File: src/rtl/alarm_pkg.sv
// Shared definitions for the alarm sequencer: state encoding, counter geometry
// and the preload helper for the shared 10-bit up-counter.
package alarm_pkg;

    localparam int unsigned CNT_WIDTH = 10;
    localparam logic [CNT_WIDTH-1:0] CNT_MAX = '1;

    typedef enum logic [2:0] {
        ST_DISARMED = 3'd0,
        ST_EXIT     = 3'd1,
        ST_ARMED    = 3'd2,
        ST_ENTRY    = 3'd3,
        ST_ALARM    = 3'd4
    } alarm_state_e;

    // The counter counts up and expires at CNT_MAX, so preloading 1024-D gives
    // D ticks; a delay of 0 wraps to a preload of 0, i.e. 1024 ticks.
    function automatic logic [CNT_WIDTH-1:0] preload(input logic [CNT_WIDTH-1:0] delay);
        logic [CNT_WIDTH:0] full;
        full = {1'b1, {CNT_WIDTH{1'b0}}} - {1'b0, delay};
        return full[CNT_WIDTH-1:0];
    endfunction

endpackage

File: src/rtl/alarm_tick_gen.sv
// Timebase prescaler: counts 0..TICK_DIV-1 and emits a one-cycle tick on wrap.
// A clear restarts the count so the first tick after a counter load is a full period.
module alarm_tick_gen #(
    parameter int unsigned TICK_DIV = 50000000
) (
    input  logic clock50,
    input  logic Mr_n,
    input  logic clear,
    output logic tick
);

    localparam int unsigned PW = (TICK_DIV > 1) ? $clog2(TICK_DIV) : 1;
    localparam logic [PW-1:0] LAST = PW'(TICK_DIV - 1);

    logic [PW-1:0] count;

    assign tick = (count == LAST) && !clear;

    always_ff @(posedge clock50 or negedge Mr_n) begin
        if (!Mr_n) begin
            count <= '0;
        end else if (clear || (count == LAST)) begin
            count <= '0;
        end else begin
            count <= count + PW'(1);
        end
    end

endmodule

File: src/rtl/alarm_timer_ctrl.sv
// Alarm arm/disarm sequencer driving the shared loadable up-counter used for
// the exit, entry and siren delays; expiry is detected from the counter's Qout.
module alarm_timer_ctrl
    import alarm_pkg::*;
#(
    parameter int unsigned TICK_DIV    = 50000000,
    parameter int unsigned EXIT_DELAY  = 30,
    parameter int unsigned ENTRY_DELAY = 20,
    parameter int unsigned SIREN_TIME  = 180
) (
    input  logic                 clock50,
    input  logic                 Mr_n,
    input  logic                 arm_req,
    input  logic                 disarm_req,
    input  logic                 sensor_trip,
    input  logic                 panic,
    input  logic [CNT_WIDTH-1:0] cnt_qout,
    output logic                 cnt_load_en,
    output logic [CNT_WIDTH-1:0] cnt_load_value,
    output logic                 cnt_en,
    output logic [2:0]           state_o,
    output logic                 armed,
    output logic                 siren,
    output logic                 beeper
);

    localparam logic [CNT_WIDTH-1:0] EXIT_LOAD  = preload(CNT_WIDTH'(EXIT_DELAY));
    localparam logic [CNT_WIDTH-1:0] ENTRY_LOAD = preload(CNT_WIDTH'(ENTRY_DELAY));
    localparam logic [CNT_WIDTH-1:0] SIREN_LOAD = preload(CNT_WIDTH'(SIREN_TIME));

    alarm_state_e         state;
    alarm_state_e         state_nx;
    logic                 tick;
    logic                 timed_state;
    logic                 expiry;
    logic                 load_nx;
    logic [CNT_WIDTH-1:0] load_value_nx;

    alarm_tick_gen #(
        .TICK_DIV(TICK_DIV)
    ) u_tick_gen (
        .clock50(clock50),
        .Mr_n   (Mr_n),
        .clear  (cnt_load_en),
        .tick   (tick)
    );

    assign timed_state = (state == ST_EXIT) || (state == ST_ENTRY) || (state == ST_ALARM);
    assign cnt_en      = tick && timed_state && !cnt_load_en;
    // cnt_en is low during the load cycle, so a stale Qout can never expire.
    assign expiry      = cnt_en && (cnt_qout == CNT_MAX);
    assign state_o     = state;

    always_comb begin
        state_nx = state;
        if (disarm_req) begin
            state_nx = ST_DISARMED;
        end else if (panic && (state != ST_ALARM)) begin
            state_nx = ST_ALARM;
        end else if (expiry) begin
            case (state)
                ST_EXIT:  state_nx = ST_ARMED;
                ST_ENTRY: state_nx = ST_ALARM;
                ST_ALARM: state_nx = ST_ARMED;
                default:  state_nx = state;
            endcase
        end else begin
            case (state)
                ST_DISARMED: if (arm_req)     state_nx = ST_EXIT;
                ST_ARMED:    if (sensor_trip) state_nx = ST_ENTRY;
                default:     state_nx = state;
            endcase
        end
    end

    always_comb begin
        load_value_nx = '0;
        case (state_nx)
            ST_EXIT:  load_value_nx = EXIT_LOAD;
            ST_ENTRY: load_value_nx = ENTRY_LOAD;
            ST_ALARM: load_value_nx = SIREN_LOAD;
            default:  load_value_nx = '0;
        endcase
        load_nx = (state_nx != state) &&
                  ((state_nx == ST_EXIT) || (state_nx == ST_ENTRY) || (state_nx == ST_ALARM));
    end

    always_ff @(posedge clock50 or negedge Mr_n) begin
        if (!Mr_n) begin
            state          <= ST_DISARMED;
            cnt_load_en    <= 1'b0;
            cnt_load_value <= '0;
            armed          <= 1'b0;
            siren          <= 1'b0;
            beeper         <= 1'b0;
        end else begin
            state       <= state_nx;
            cnt_load_en <= load_nx;
            if (load_nx) begin
                cnt_load_value <= load_value_nx;
            end
            armed  <= (state_nx == ST_ARMED) || (state_nx == ST_ENTRY) || (state_nx == ST_ALARM);
            siren  <= (state_nx == ST_ALARM);
            beeper <= (state_nx == ST_EXIT) || (state_nx == ST_ENTRY);
        end
    end

endmodule

File: config.mk
export PLATFORM = asap7
export DESIGN_NAME = alarm_timer_ctrl
export DESIGN_NICKNAME = d
export VERILOG_FILES = /design/src/rtl/alarm_pkg.sv /design/src/rtl/alarm_tick_gen.sv /design/src/rtl/alarm_timer_ctrl.sv
export SDC_FILE = /design/constraint.sdc
export NUM_CORES = 1
export LEC_CHECK = 0
export ABC_AREA = 0
export BUFFER_PORTS_ARGS = -buffer_cell BUFx2_ASAP7_75t_R
export CORE_MARGIN = 3
export CORE_UTILIZATION = 40
export CORNER = WC
export DETAILED_ROUTE_END_ITERATION = 8
export SYNTH_ARGS = -nofsm -noshare
export SYNTH_HDL_FRONTEND = slang
export SYNTH_HIERARCHICAL = 1
export SYNTH_MINIMUM_KEEP_SIZE = 0
export SYNTH_SLANG_ARGS = --single-unit
File: constraint.sdc
# times in ps, capacitances in fF
create_clock -name clock50 -period 775 [get_ports clock50]
set_input_delay 193.75 -clock clock50 [delete_from_list [all_inputs] [get_ports clock50]]
set_output_delay 193.75 -clock clock50 [all_outputs]
set_load 0.5 [all_outputs]
==> flow_summary.ini, run 1 <==
[drt]
routed_wire_length_microns = 592
vias_per_cell = 6.153
via_count = 2055
post-route-drc-count = 0
drt-wirelength-per-cell_microns = 1.772
drt.antenna.violating_nets = 0
drt-initial-drc-count = 45
drtPass1Iterations = 3

[floorplanning]
ports_placed_on_the_boundary = 34
std_cell_rows = 31
core_sq_um = 73.22
die-area_sq_um = 218.5
starting_utilization_of_the_core_area_pct = 42.13
dieWidth_microns = 14.78
floorplan.die.height_microns = 14.78

[flow_run]
maxCapViolCount = 0

[timing]
worst_slew_margin_rel_pct = 23.10
clock-skew-final_ps = 8.207
totalNegativeSetupSlack_ps = 0
period_minus_slack_ps = 726.2
final-max-slew-violation-count = 0
setup_viol = 0
period_share_pct = 93.70
fmax_mhz = 1377
grt_setup_unrepaired = no
timing_hold_violations_final = 0
worst-slew-pin-transition_ps = 246.1

[pwr]
ir_drop_uv = 715.8
leakage_uw = 0.3344
power_density_nw_per_um2 = 2252

[critical_path]
cp_data_required_time_ps = 581
setup.worst_path.class = register to primary output
worst_setup_path_start_kind = register
critical-path-max-stage-delay_ps = 124
timing.critical_path.slowest_stage_cell = DFFASRHQNx1_ASAP7_75t_R
critical_path.cell_chain = OR4x1, OR5x1, NOR3x1, AND3x1, NAND2x1, AOI21x1, BUFx2
critical_path_buf_inv_count = 1
critical_path.max_fanout = 5
timing.critical_path.to_type = primary output
cp_data_arrival_time_ps = 532
timing.critical_path.max_delay_family = simple AND/OR/NAND/NOR gates

[synth]
dominantRegCellSynth = DFFASRHQNx1_ASAP7_75t_R
seq_area_frac_synth_pct = 45.46
synthDominantCellAreaShare_pct = 45.46
synth_top_area_cells = DFFASRHQNx1_ASAP7_75t_R, NAND2x1_ASAP7_75t_R, AND3x1_ASAP7_75t_R
ys_ff_latch = 37
ys_async_sr_fraction_pct = 100.0
synth.cell_area_sq_um = 30.85
ys_types = 31
synthesis.yosys.warnings = 33
avg_synthesized_cell_area_sq_um = 0.1455
synth_largest_area_cell = DFFASRHQNx1_ASAP7_75t_R
syn_inst = 212

[cts]
clock_tree_from_tritoncts = done
holdBufCountCts = 0
cts_root_buffer = BUFx2_ASAP7_75t_R
number_of_clock_buffers_inserted_by_tritoncts = 5
number_of_clock_sinks_seen_by_cts = 37
register_clock_pin_slew_on_the_reported_worst_setup_and_hold_paths_ps = 51
postCtsSetupRepairBufs = 0
clock_path_buffers = 2
cts_repair_resize_count = 0
cts_htree_levels = 2
clk-insertion-delay-late_ps = 76

[global_route]
grt_util_all_layers_pct = 3.361
grt_first_pass_wirelength_microns = 951
largest_net_degree_at_the_start_of_global_routing = 38
first_global_vias = 1862
grt.overflow.total = 0

[final_layout]
final_cells = 334
multi_input_comb_area_sq_um = 14.43
layout.filler_cells = 393
final_layout_size_suffix_gt1_share_pct = 32.35
area_delta_synth_final_pct = 15.79
utilization_after_layout_pct = 48.79
layout.cells.most_common_list = DFFASRHQNx1_ASAP7_75t_R, TIEHIx1_ASAP7_75t_R, BUFx2_ASAP7_75t_R
antenna_cells_inserted = 0
layout.nets = 288
layout.area.seq_sq_um = 14.03

[place]
gp_congestion = 0.5333
place_inst = 327
dp.final_hpwl_microns = 463.6
port-buffer-count = 31

[hold_path]
holdCritPathClass = register to register

[run_status]
outcome = finished clean
-- registers in the layout (all words and copies together) (netlist names) --
register	flops
armed	1
beeper	1
cnt_load_en	1
cnt_load_value	4
siren	1
state_o	3
u_tick_gen/count	26
-- per-stage QoR --
step	hold WS [ps]	area, sq um	total power, uW	setup WS [ps]
after global routing	87.96	35.72	84.52	23.67
after floorplan	79.43	32.43	54.05	187.9
after global placement	83.05	35.11	58.89	144.6
after CTS	83.96	35.72	81.54	45.53
after detailed placement	84.86	35.11	59.04	142.4
final	82.72	35.72	80.43	48.81
-- worst paths after layout --
| path | start | to | slack, ps | cells past startpoint |
|---|---|---|---|---|
| worst max-delay path | u_tick_gen/count[12] | cnt_en | 49 | 7 |
| worst min-delay path | cnt_load_value[7] | cnt_load_value[7] | 83 | 1 |
| worst max register to register | u_tick_gen/count[12] | cnt_load_value[1] | 138 | 9 |
| worst min register to register | cnt_load_value[7] | cnt_load_value[7] | 83 | 1 |
| max in group asynchronous | Mr_n | cnt_load_en | 558 | 1 |
| min in group asynchronous | Mr_n | u_tick_gen/count[11] | 159 | 1 |
-- where the power goes --
| part | total [uW] | switching (uW) | internal, uW | leakage [uW] |
|---|---|---|---|---|
| Sequential | 38.0 | 3.94 | 34.0 | 0.0735 |
| Combinational | 19.7 | 8.88 | 10.6 | 0.252 |
| Clock | 22.7 | 13.2 | 9.52 | 0.00896 |
| Total | 80.4 | 26.0 | 54.1 | 0.334 |
-- final cells by class --
type | count | share of cell area [%]
multi-input cells | 139 | 40.41
flip-flops and latches | 37 | 39.27
repair buffers | 31 | 6.327
well taps | 62 | 5.061
tie cells | 39 | 4.776
inverters | 19 | 2.449
clock buffers | 7 | 1.714
-- per-layer routing --
layer,track usage (%),vias to the layer above,routed length (microns)
M1,-,801,-
M2,6.958,1144,219
M3,5.987,94,268
M4,2.596,16,88
M5,1.003,0,16
M6,0,0,0
M7,0,-,0
-- cell usage after synthesis, drive strengths merged (2+ instances only) --
library cell,instances
OA21,8
XNOR2,2
OAI21,10
AND3,16
AO21,3
NOR2,4
INV,19
AND2,11
AOI211,2
OR5,6
AOI21,4
AND4,3
OR3,12
OA211,6
XOR2,6
OR4,10
BUF,14
OR2,10
TIEHI,2
NAND2,21
DFFASRHQN,37
-- logic make-up (layout without fill, tap and decap cells) --
group	Yosys count	in the layout	synth area share (%)
compound gates	35	35	13.42
xor+xnor	8	8	4.159
buf+inv	33	57	7.325
simple gates	96	96	29.21
flops	37	37	45.46
other cells	3	39	0.4253
(Power assumes the default switching activity.)
==> run 2: changes to the inputs <==
--- a/config.mk
+++ b/config.mk
@@ -7,12 +7,12 @@
 export LEC_CHECK = 0
 export ABC_AREA = 0
 export BUFFER_PORTS_ARGS = -buffer_cell BUFx2_ASAP7_75t_R
+export CORE_ASPECT_RATIO = 0.75
 export CORE_MARGIN = 3
-export CORE_UTILIZATION = 40
+export CORE_UTILIZATION = 57
 export CORNER = WC
 export DETAILED_ROUTE_END_ITERATION = 8
+export PLACE_DENSITY = 0.81
 export SYNTH_ARGS = -nofsm -noshare
 export SYNTH_HDL_FRONTEND = slang
-export SYNTH_HIERARCHICAL = 1
-export SYNTH_MINIMUM_KEEP_SIZE = 0
 export SYNTH_SLANG_ARGS = --single-unit
==> flow_summary.ini, run 2 <==
[synth]
seq_area_frac_synth_pct = 47.74
synth_top_area_cells = DFFASRHQNx1_ASAP7_75t_R, AND3x1_ASAP7_75t_R, NAND2x1_ASAP7_75t_R
ys_top_cells_by_count = DFFASRHQNx1_ASAP7_75t_R, AND3x1_ASAP7_75t_R, NAND2x1_ASAP7_75t_R, INVx1_ASAP7_75t_R, OR3x1_ASAP7_75t_R
synth_largest_area_cell = DFFASRHQNx1_ASAP7_75t_R
ys_ff_latch = 37
synthDominantCellAreaShare_pct = 47.74
syn_inst = 198
dominantRegCellSynth = DFFASRHQNx1_ASAP7_75t_R
ys_async_sr_fraction_pct = 100.0
avg_synthesized_cell_area_sq_um = 0.1484
ys_types = 31
synthMostInstantiatedCell = DFFASRHQNx1_ASAP7_75t_R
synth.cell_area_sq_um = 29.38
synthesis.yosys.warnings = 1

[cts]
cts_repair_resize_count = 0
cts_htree_levels = 2
cts_root_buffer = BUFx2_ASAP7_75t_R
register_clock_pin_slew_on_the_reported_worst_setup_and_hold_paths_ps = 52
number_of_clock_buffers_inserted_by_tritoncts = 5
holdBufCountCts = 0
postCtsSetupRepairBufs = 0
number_of_clock_sinks_seen_by_cts = 37
clk-insertion-delay-late_ps = 78
clock_tree_from_tritoncts = done
clock_path_buffers = 2

[critical_path]
r2r_start = u_tick_gen.count[1]
cp_data_arrival_time_ps = 776
cp-startpoint = u_tick_gen.count[1]
worst_setup_path_start_kind = register
setup.worst_path.class = register to register
critical_path.max_fanout = 7
cp_data_required_time_ps = 827
timing.critical_path.to_type = register

[final_layout]
max_flop_register = u_tick_gen.count
area_delta_synth_final_pct = 16.92
layout.cells.most_common_list = DFFASRHQNx1_ASAP7_75t_R, TIEHIx1_ASAP7_75t_R, BUFx2_ASAP7_75t_R
final_layout_size_suffix_gt1_share_pct = 28.24
largest_register_ffs = 26
antenna_cells_inserted = 0
layout.nets = 278

[timing]
grt_setup_unrepaired = no
totalNegativeSetupSlack_ps = 0
worst_hold_slack_ps = 92.50
timing_hold_violations_final = 0
period_minus_slack_ps = 724.4
clock-skew-final_ps = 7.292
fmax_mhz = 1380
worst_slew_margin_rel_pct = 23.19
setup_viol = 0
final-max-slew-violation-count = 0
worst-slew-pin-transition_ps = 245.8
period_share_pct = 93.47

[pwr]
power.combinational.fraction_pct = 24.0
ir_drop_uv = 943.3
leakage_uw = 0.3144
pwr-share-clk_pct = 30.1
cell_internal_pwr_uw = 50.92
power.share.sequential_pct = 45.9
p_sw_share_pct = 33.97
p_switching_uw = 26.36
power_density_nw_per_um2 = 2259

[floorplanning]
floorplan.die.height_microns = 12.22
core_sq_um = 49.08
ports_placed_on_the_boundary = 34
dieWidth_microns = 14.29
std_cell_rows = 22
starting_utilization_of_the_core_area_pct = 59.86
die-area_sq_um = 174.6

[hold_path]
worstHoldStart = cnt_load_value[1]
holdCritPathClass = register to register

[place]
port-buffer-count = 31
dp.final_hpwl_microns = 438.3
gp_congestion = 0.5154

[drt]
drt-wirelength-per-cell_microns = 1.788
drtPass1Iterations = 4
drt.antenna.violating_nets = 0
routed_wire_length_microns = 547
post-route-drc-count = 0
drt-initial-drc-count = 72
via_count = 1954
vias_per_cell = 6.386

[global_route]
first_global_vias = 1679
largest_net_degree_at_the_start_of_global_routing = 38
grt.overflow.total = 0
grt_util_all_layers_pct = 3.723
grt_first_pass_wirelength_microns = 845

[flow_run]
maxCapViolCount = 0

[run_status]
outcome = finished clean
==> run 2: changes by cell type after synthesis, moves of 2 or more <==
cell and change:
AND3x1_ASAP7_75t_R +8, BUFx6f_ASAP7_75t_R -5, OA211x2_ASAP7_75t_R -5, OA21x2_ASAP7_75t_R -5
OR4x1_ASAP7_75t_R -5, OAI21x1_ASAP7_75t_R -4, OR3x1_ASAP7_75t_R +4, INVx1_ASAP7_75t_R +3
INVx2_ASAP7_75t_R -3, AO31x2_ASAP7_75t_R +2, BUFx2_ASAP7_75t_R +2, XOR2x2_ASAP7_75t_R -2
==> run 2: critical path, stage by stage, from the launching register on <==
cell and delay [ps]:
DFFASRHQNx1_ASAP7_75t_R 122, OR4x1_ASAP7_75t_R 93, OR5x1_ASAP7_75t_R 102, OR5x1_ASAP7_75t_R 93, OR3x1_ASAP7_75t_R 65, OR5x1_ASAP7_75t_R 103
OR3x1_ASAP7_75t_R 61, NAND2x1_ASAP7_75t_R 18, OA211x2_ASAP7_75t_R 41
==> run 2: power by group through the flow <==
stage	logic, uW	registers, uW	clock network, uW
floorplan	14.3	36.0	0
global placement	18.6	36.5	0
detailed placement	18.8	36.6	0
CTS	18.9	35.6	23.7
global route	19.8	35.9	24.5
finish	18.6	35.6	23.4
==> run 2: metal layers <==
metal	GRT usage, %	routed length [microns]	vias up
M7	0	0	-
M6	0	0	0
M5	1.060	16	0
M4	2.719	88	22
M3	6.095	232	117
M2	8.474	209	1057
M1	-	-	758
==> run 2: through the flow <==
| stage | utilization (%) | std cells | setup WS, ps | power, uW | instance area (sq um) |
|---|---|---|---|---|---|
| 5_1_grt | 69.99 | 306 | 36.84 | 80.24 | 34.35 |
| 2_1_floorplan | - | 235 | 62.23 | 50.33 | 31.00 |
| 4_1_cts | 69.99 | 306 | 53.70 | 78.15 | 34.35 |
| 3_5_place_dp | 68.72 | 299 | 60.43 | 55.39 | 33.72 |
| 3_3_place_gp | 68.72 | 299 | 70.78 | 55.04 | 33.72 |
| 6_report | 69.99 | 306 | 50.60 | 77.59 | 34.35 |
==> run 2: path summary, 6_finish.rpt <==
check | to | slack (ps) | cells after the start
max | u_tick_gen.count[23] | 51 | 8
min | cnt_load_value[1] | 92 | 1
max reg2reg | u_tick_gen.count[23] | 51 | 8
min reg2reg | cnt_load_value[1] | 92 | 1
max in group asynchronous | u_tick_gen.count[24] | 559 | 1
min in group asynchronous | u_tick_gen.count[12] | 153 | 1
==> run 2: layout make-up <==
class | count | area, sq um
fill | 273 | 14.73
sequential | 37 | 14.03
multi-input combinational | 128 | 13.54
timing repair buffer | 32 | 2.333
tie | 39 | 1.706
tap | 44 | 1.283
inverter | 19 | 0.8311
clock buffer | 6 | 0.5395
clock inverter | 1 | 0.08748
==> run 2: logic make-up (layout without fill, tap and decap cells) <==
| logic type | after synthesis | after routing | share of synthesized area, % |
|---|---|---|---|
| AOI/OAI and AO/OA | 25 | 25 | 12.26 |
| xor gates and xnor gates | 6 | 6 | 3.275 |
| buffers and inverters | 31 | 58 | 5.856 |
| DFF | 37 | 37 | 47.74 |
| other | 2 | 39 | 0.2978 |
| and+or+nand+nor | 97 | 97 | 30.57 |
==> run 3: changes to the inputs <==
--- a/config.mk
+++ b/config.mk
@@ -12,7 +12,7 @@
 export CORE_UTILIZATION = 57
 export CORNER = WC
 export DETAILED_ROUTE_END_ITERATION = 8
-export PLACE_DENSITY = 0.81
+export PLACE_DENSITY = 0.93
 export SYNTH_ARGS = -nofsm -noshare
 export SYNTH_HDL_FRONTEND = slang
 export SYNTH_SLANG_ARGS = --single-unit
==> flow_summary.ini, run 3 (synthesized netlist as in run 2, its figures left out) <==
[cts]
cts_htree_levels = 2
register_clock_pin_slew_on_the_reported_worst_setup_and_hold_paths_ps = 53
cts_repair_resize_count = 0
clock_tree_from_tritoncts = done
postCtsSetupRepairBufs = 0
clock_path_buffers = 2
clk-insertion-delay-late_ps = 79
holdBufCountCts = 0
number_of_clock_buffers_inserted_by_tritoncts = 5
number_of_clock_sinks_seen_by_cts = 37
cts_root_buffer = BUFx2_ASAP7_75t_R

[hold_path]
holdCritPathClass = register to register

[place]
dp.final_hpwl_microns = 447.5
place_inst = 299
gp_congestion = 0.5135
port-buffer-count = 31
postPlaceCellArea_sq_um = 33.72

[floorplanning]
die-area_sq_um = 174.6
starting_utilization_of_the_core_area_pct = 59.86
floorplan.die.height_microns = 12.22
dieWidth_microns = 14.29
std_cell_rows = 22
ports_placed_on_the_boundary = 34
core_sq_um = 49.08

[drt]
drt.antenna.violating_nets = 0
drtPass1Iterations = 4
post-route-drc-count = 0
vias_per_cell = 6.472
drt-wirelength-per-cell_microns = 1.788
routedLengthm2_microns = 179
routed_wire_length_microns = 549
m3RoutedLength_microns = 240
via_count = 1987
drt-initial-drc-count = 26
m4_wirelength_microns = 108

[final_layout]
antenna_cells_inserted = 0
final_layout_size_suffix_gt1_share_pct = 28.52
layout.cells.most_common_list = DFFASRHQNx1_ASAP7_75t_R, TIEHIx1_ASAP7_75t_R, BUFx2_ASAP7_75t_R
largest_register_ffs = 26
layout.filler_cells = 240
final_cells = 307
layout.nets = 278
finalInstanceArea_sq_um = 34.57
max_flop_register = u_tick_gen.count
utilization_after_layout_pct = 70.44
area_delta_synth_final_pct = 17.67

[critical_path]
critical_path.max_fanout = 6
most_frequent_cell_on_the_critical_path = BUFx2_ASAP7_75t_R
critical_path.cell_chain = OR4x1, BUFx2, OR2x2, NOR2x1, NAND2x1, AOI211x1, BUFx2
r2r_start = u_tick_gen.count[0]
critical-path-max-stage-delay_ps = 127
worst_setup_path_start_kind = register
timing.reg2reg.setup_slack_ps = 73
setup.worst_path.class = register to primary output
cp_data_arrival_time_ps = 517
timing.reg2reg.worst_path_depth = 8
critical_path.endpoint = cnt_en
timing.critical_path.to_type = primary output
r2r-end = u_tick_gen.count[23]
cp-startpoint = u_tick_gen.count[0]
cp_data_required_time_ps = 581
timing.critical_path.slowest_stage_cell = DFFASRHQNx1_ASAP7_75t_R

[global_route]
largest_net_degree_at_the_start_of_global_routing = 38
grt_util_all_layers_pct = 3.782
grt.overflow.total = 0
first_global_vias = 1718
grt_first_pass_wirelength_microns = 849

[flow_run]
maxCapViolCount = 0

[pwr]
ir_drop_uv = 1155
p_sw_share_pct = 32.42
cell_internal_pwr_uw = 55.04
power.combinational.fraction_pct = 22.0
power.share.sequential_pct = 43.9
leakage_uw = 0.3196
power_density_nw_per_um2 = 2370
p_switching_uw = 26.56
pwr-share-clk_pct = 34.1

[timing]
grt_setup_unrepaired = no
worst_slew_margin_rel_pct = 24.62
period_share_pct = 91.66
setup_viol = 0
worst-slew-pin-transition_ps = 241.2
timing_hold_violations_final = 0
clock-skew-final_ps = 8.328
final-max-slew-violation-count = 0
fmax_mhz = 1408
totalNegativeSetupSlack_ps = 0
period_minus_slack_ps = 710.4

[run_status]
outcome = finished clean
run 3: per-stage QoR:
| step | worst slack, ps | hold WS, ps | power, uW |
|---|---|---|---|
| finish | 64.64 | 88.53 | 81.93 |
| global route | 45.92 | 95.16 | 85.26 |
| floorplan | 62.23 | 87.34 | 50.33 |
| CTS | 66.45 | 90.16 | 82.27 |
| detailed placement | 83.11 | 91.02 | 54.99 |
| global placement | 92.90 | 90.43 | 54.67 |
run 3: how the worst min path moves through the flow:
stage / cells after the start / from / slack (ps) / to
floorplan: 1 / cnt_load_value[1] / 87 / cnt_load_value[1]
global placement: 1 / cnt_load_value[1] / 90 / cnt_load_value[1]
detailed placement: 1 / cnt_load_value[1] / 91 / cnt_load_value[1]
CTS: 1 / cnt_load_value[1] / 90 / cnt_load_value[1]
global route: 1 / cnt_load_value[1] / 95 / cnt_load_value[1]
finish: 1 / cnt_load_value[1] / 89 / cnt_load_value[1]
run 3: critical path: cells and delay by family, from the launching register on:
family	cells	cell delay, ps
flops	1	127
simple gates	4	198
compound gates	1	30
buf+inv	2	80
run 3: per-layer routing:
metal,vias to the layer above,part of all wire [%],track usage [%]
M1,759,-,-
M2,1046,33,7.973
M3,154,44,6.629
M4,28,20,2.697
M5,0,3.8,1.313
M6,0,0,0
M7,-,0,0
run 3: final cells by class:
cell class                      instances  area, sq um  share of cell area (%)
Multi-Input combinational cell        128        13.54                   39.18
Inverter                               19       0.8311                   2.404
Clock buffer                            7       0.7436                   2.151
Sequential cell                        37        14.03                   40.57
Timing Repair Buffer                   32        2.333                   6.748
Tie cell                               39        1.706                   4.935
Tap cell                               44        1.283                   3.712
Clock inverter                          1       0.1021                  0.2952
run 3: power groups by stage:
stage	Clock [uW]	Combinational, uW	Sequential (uW)
finish	28.0	18.0	36.0
global placement	0	17.9	36.8
detailed placement	0	18.1	36.9
floorplan	0	14.3	36.0
global route	29.8	19.2	36.3
CTS	28.2	18.1	36.0
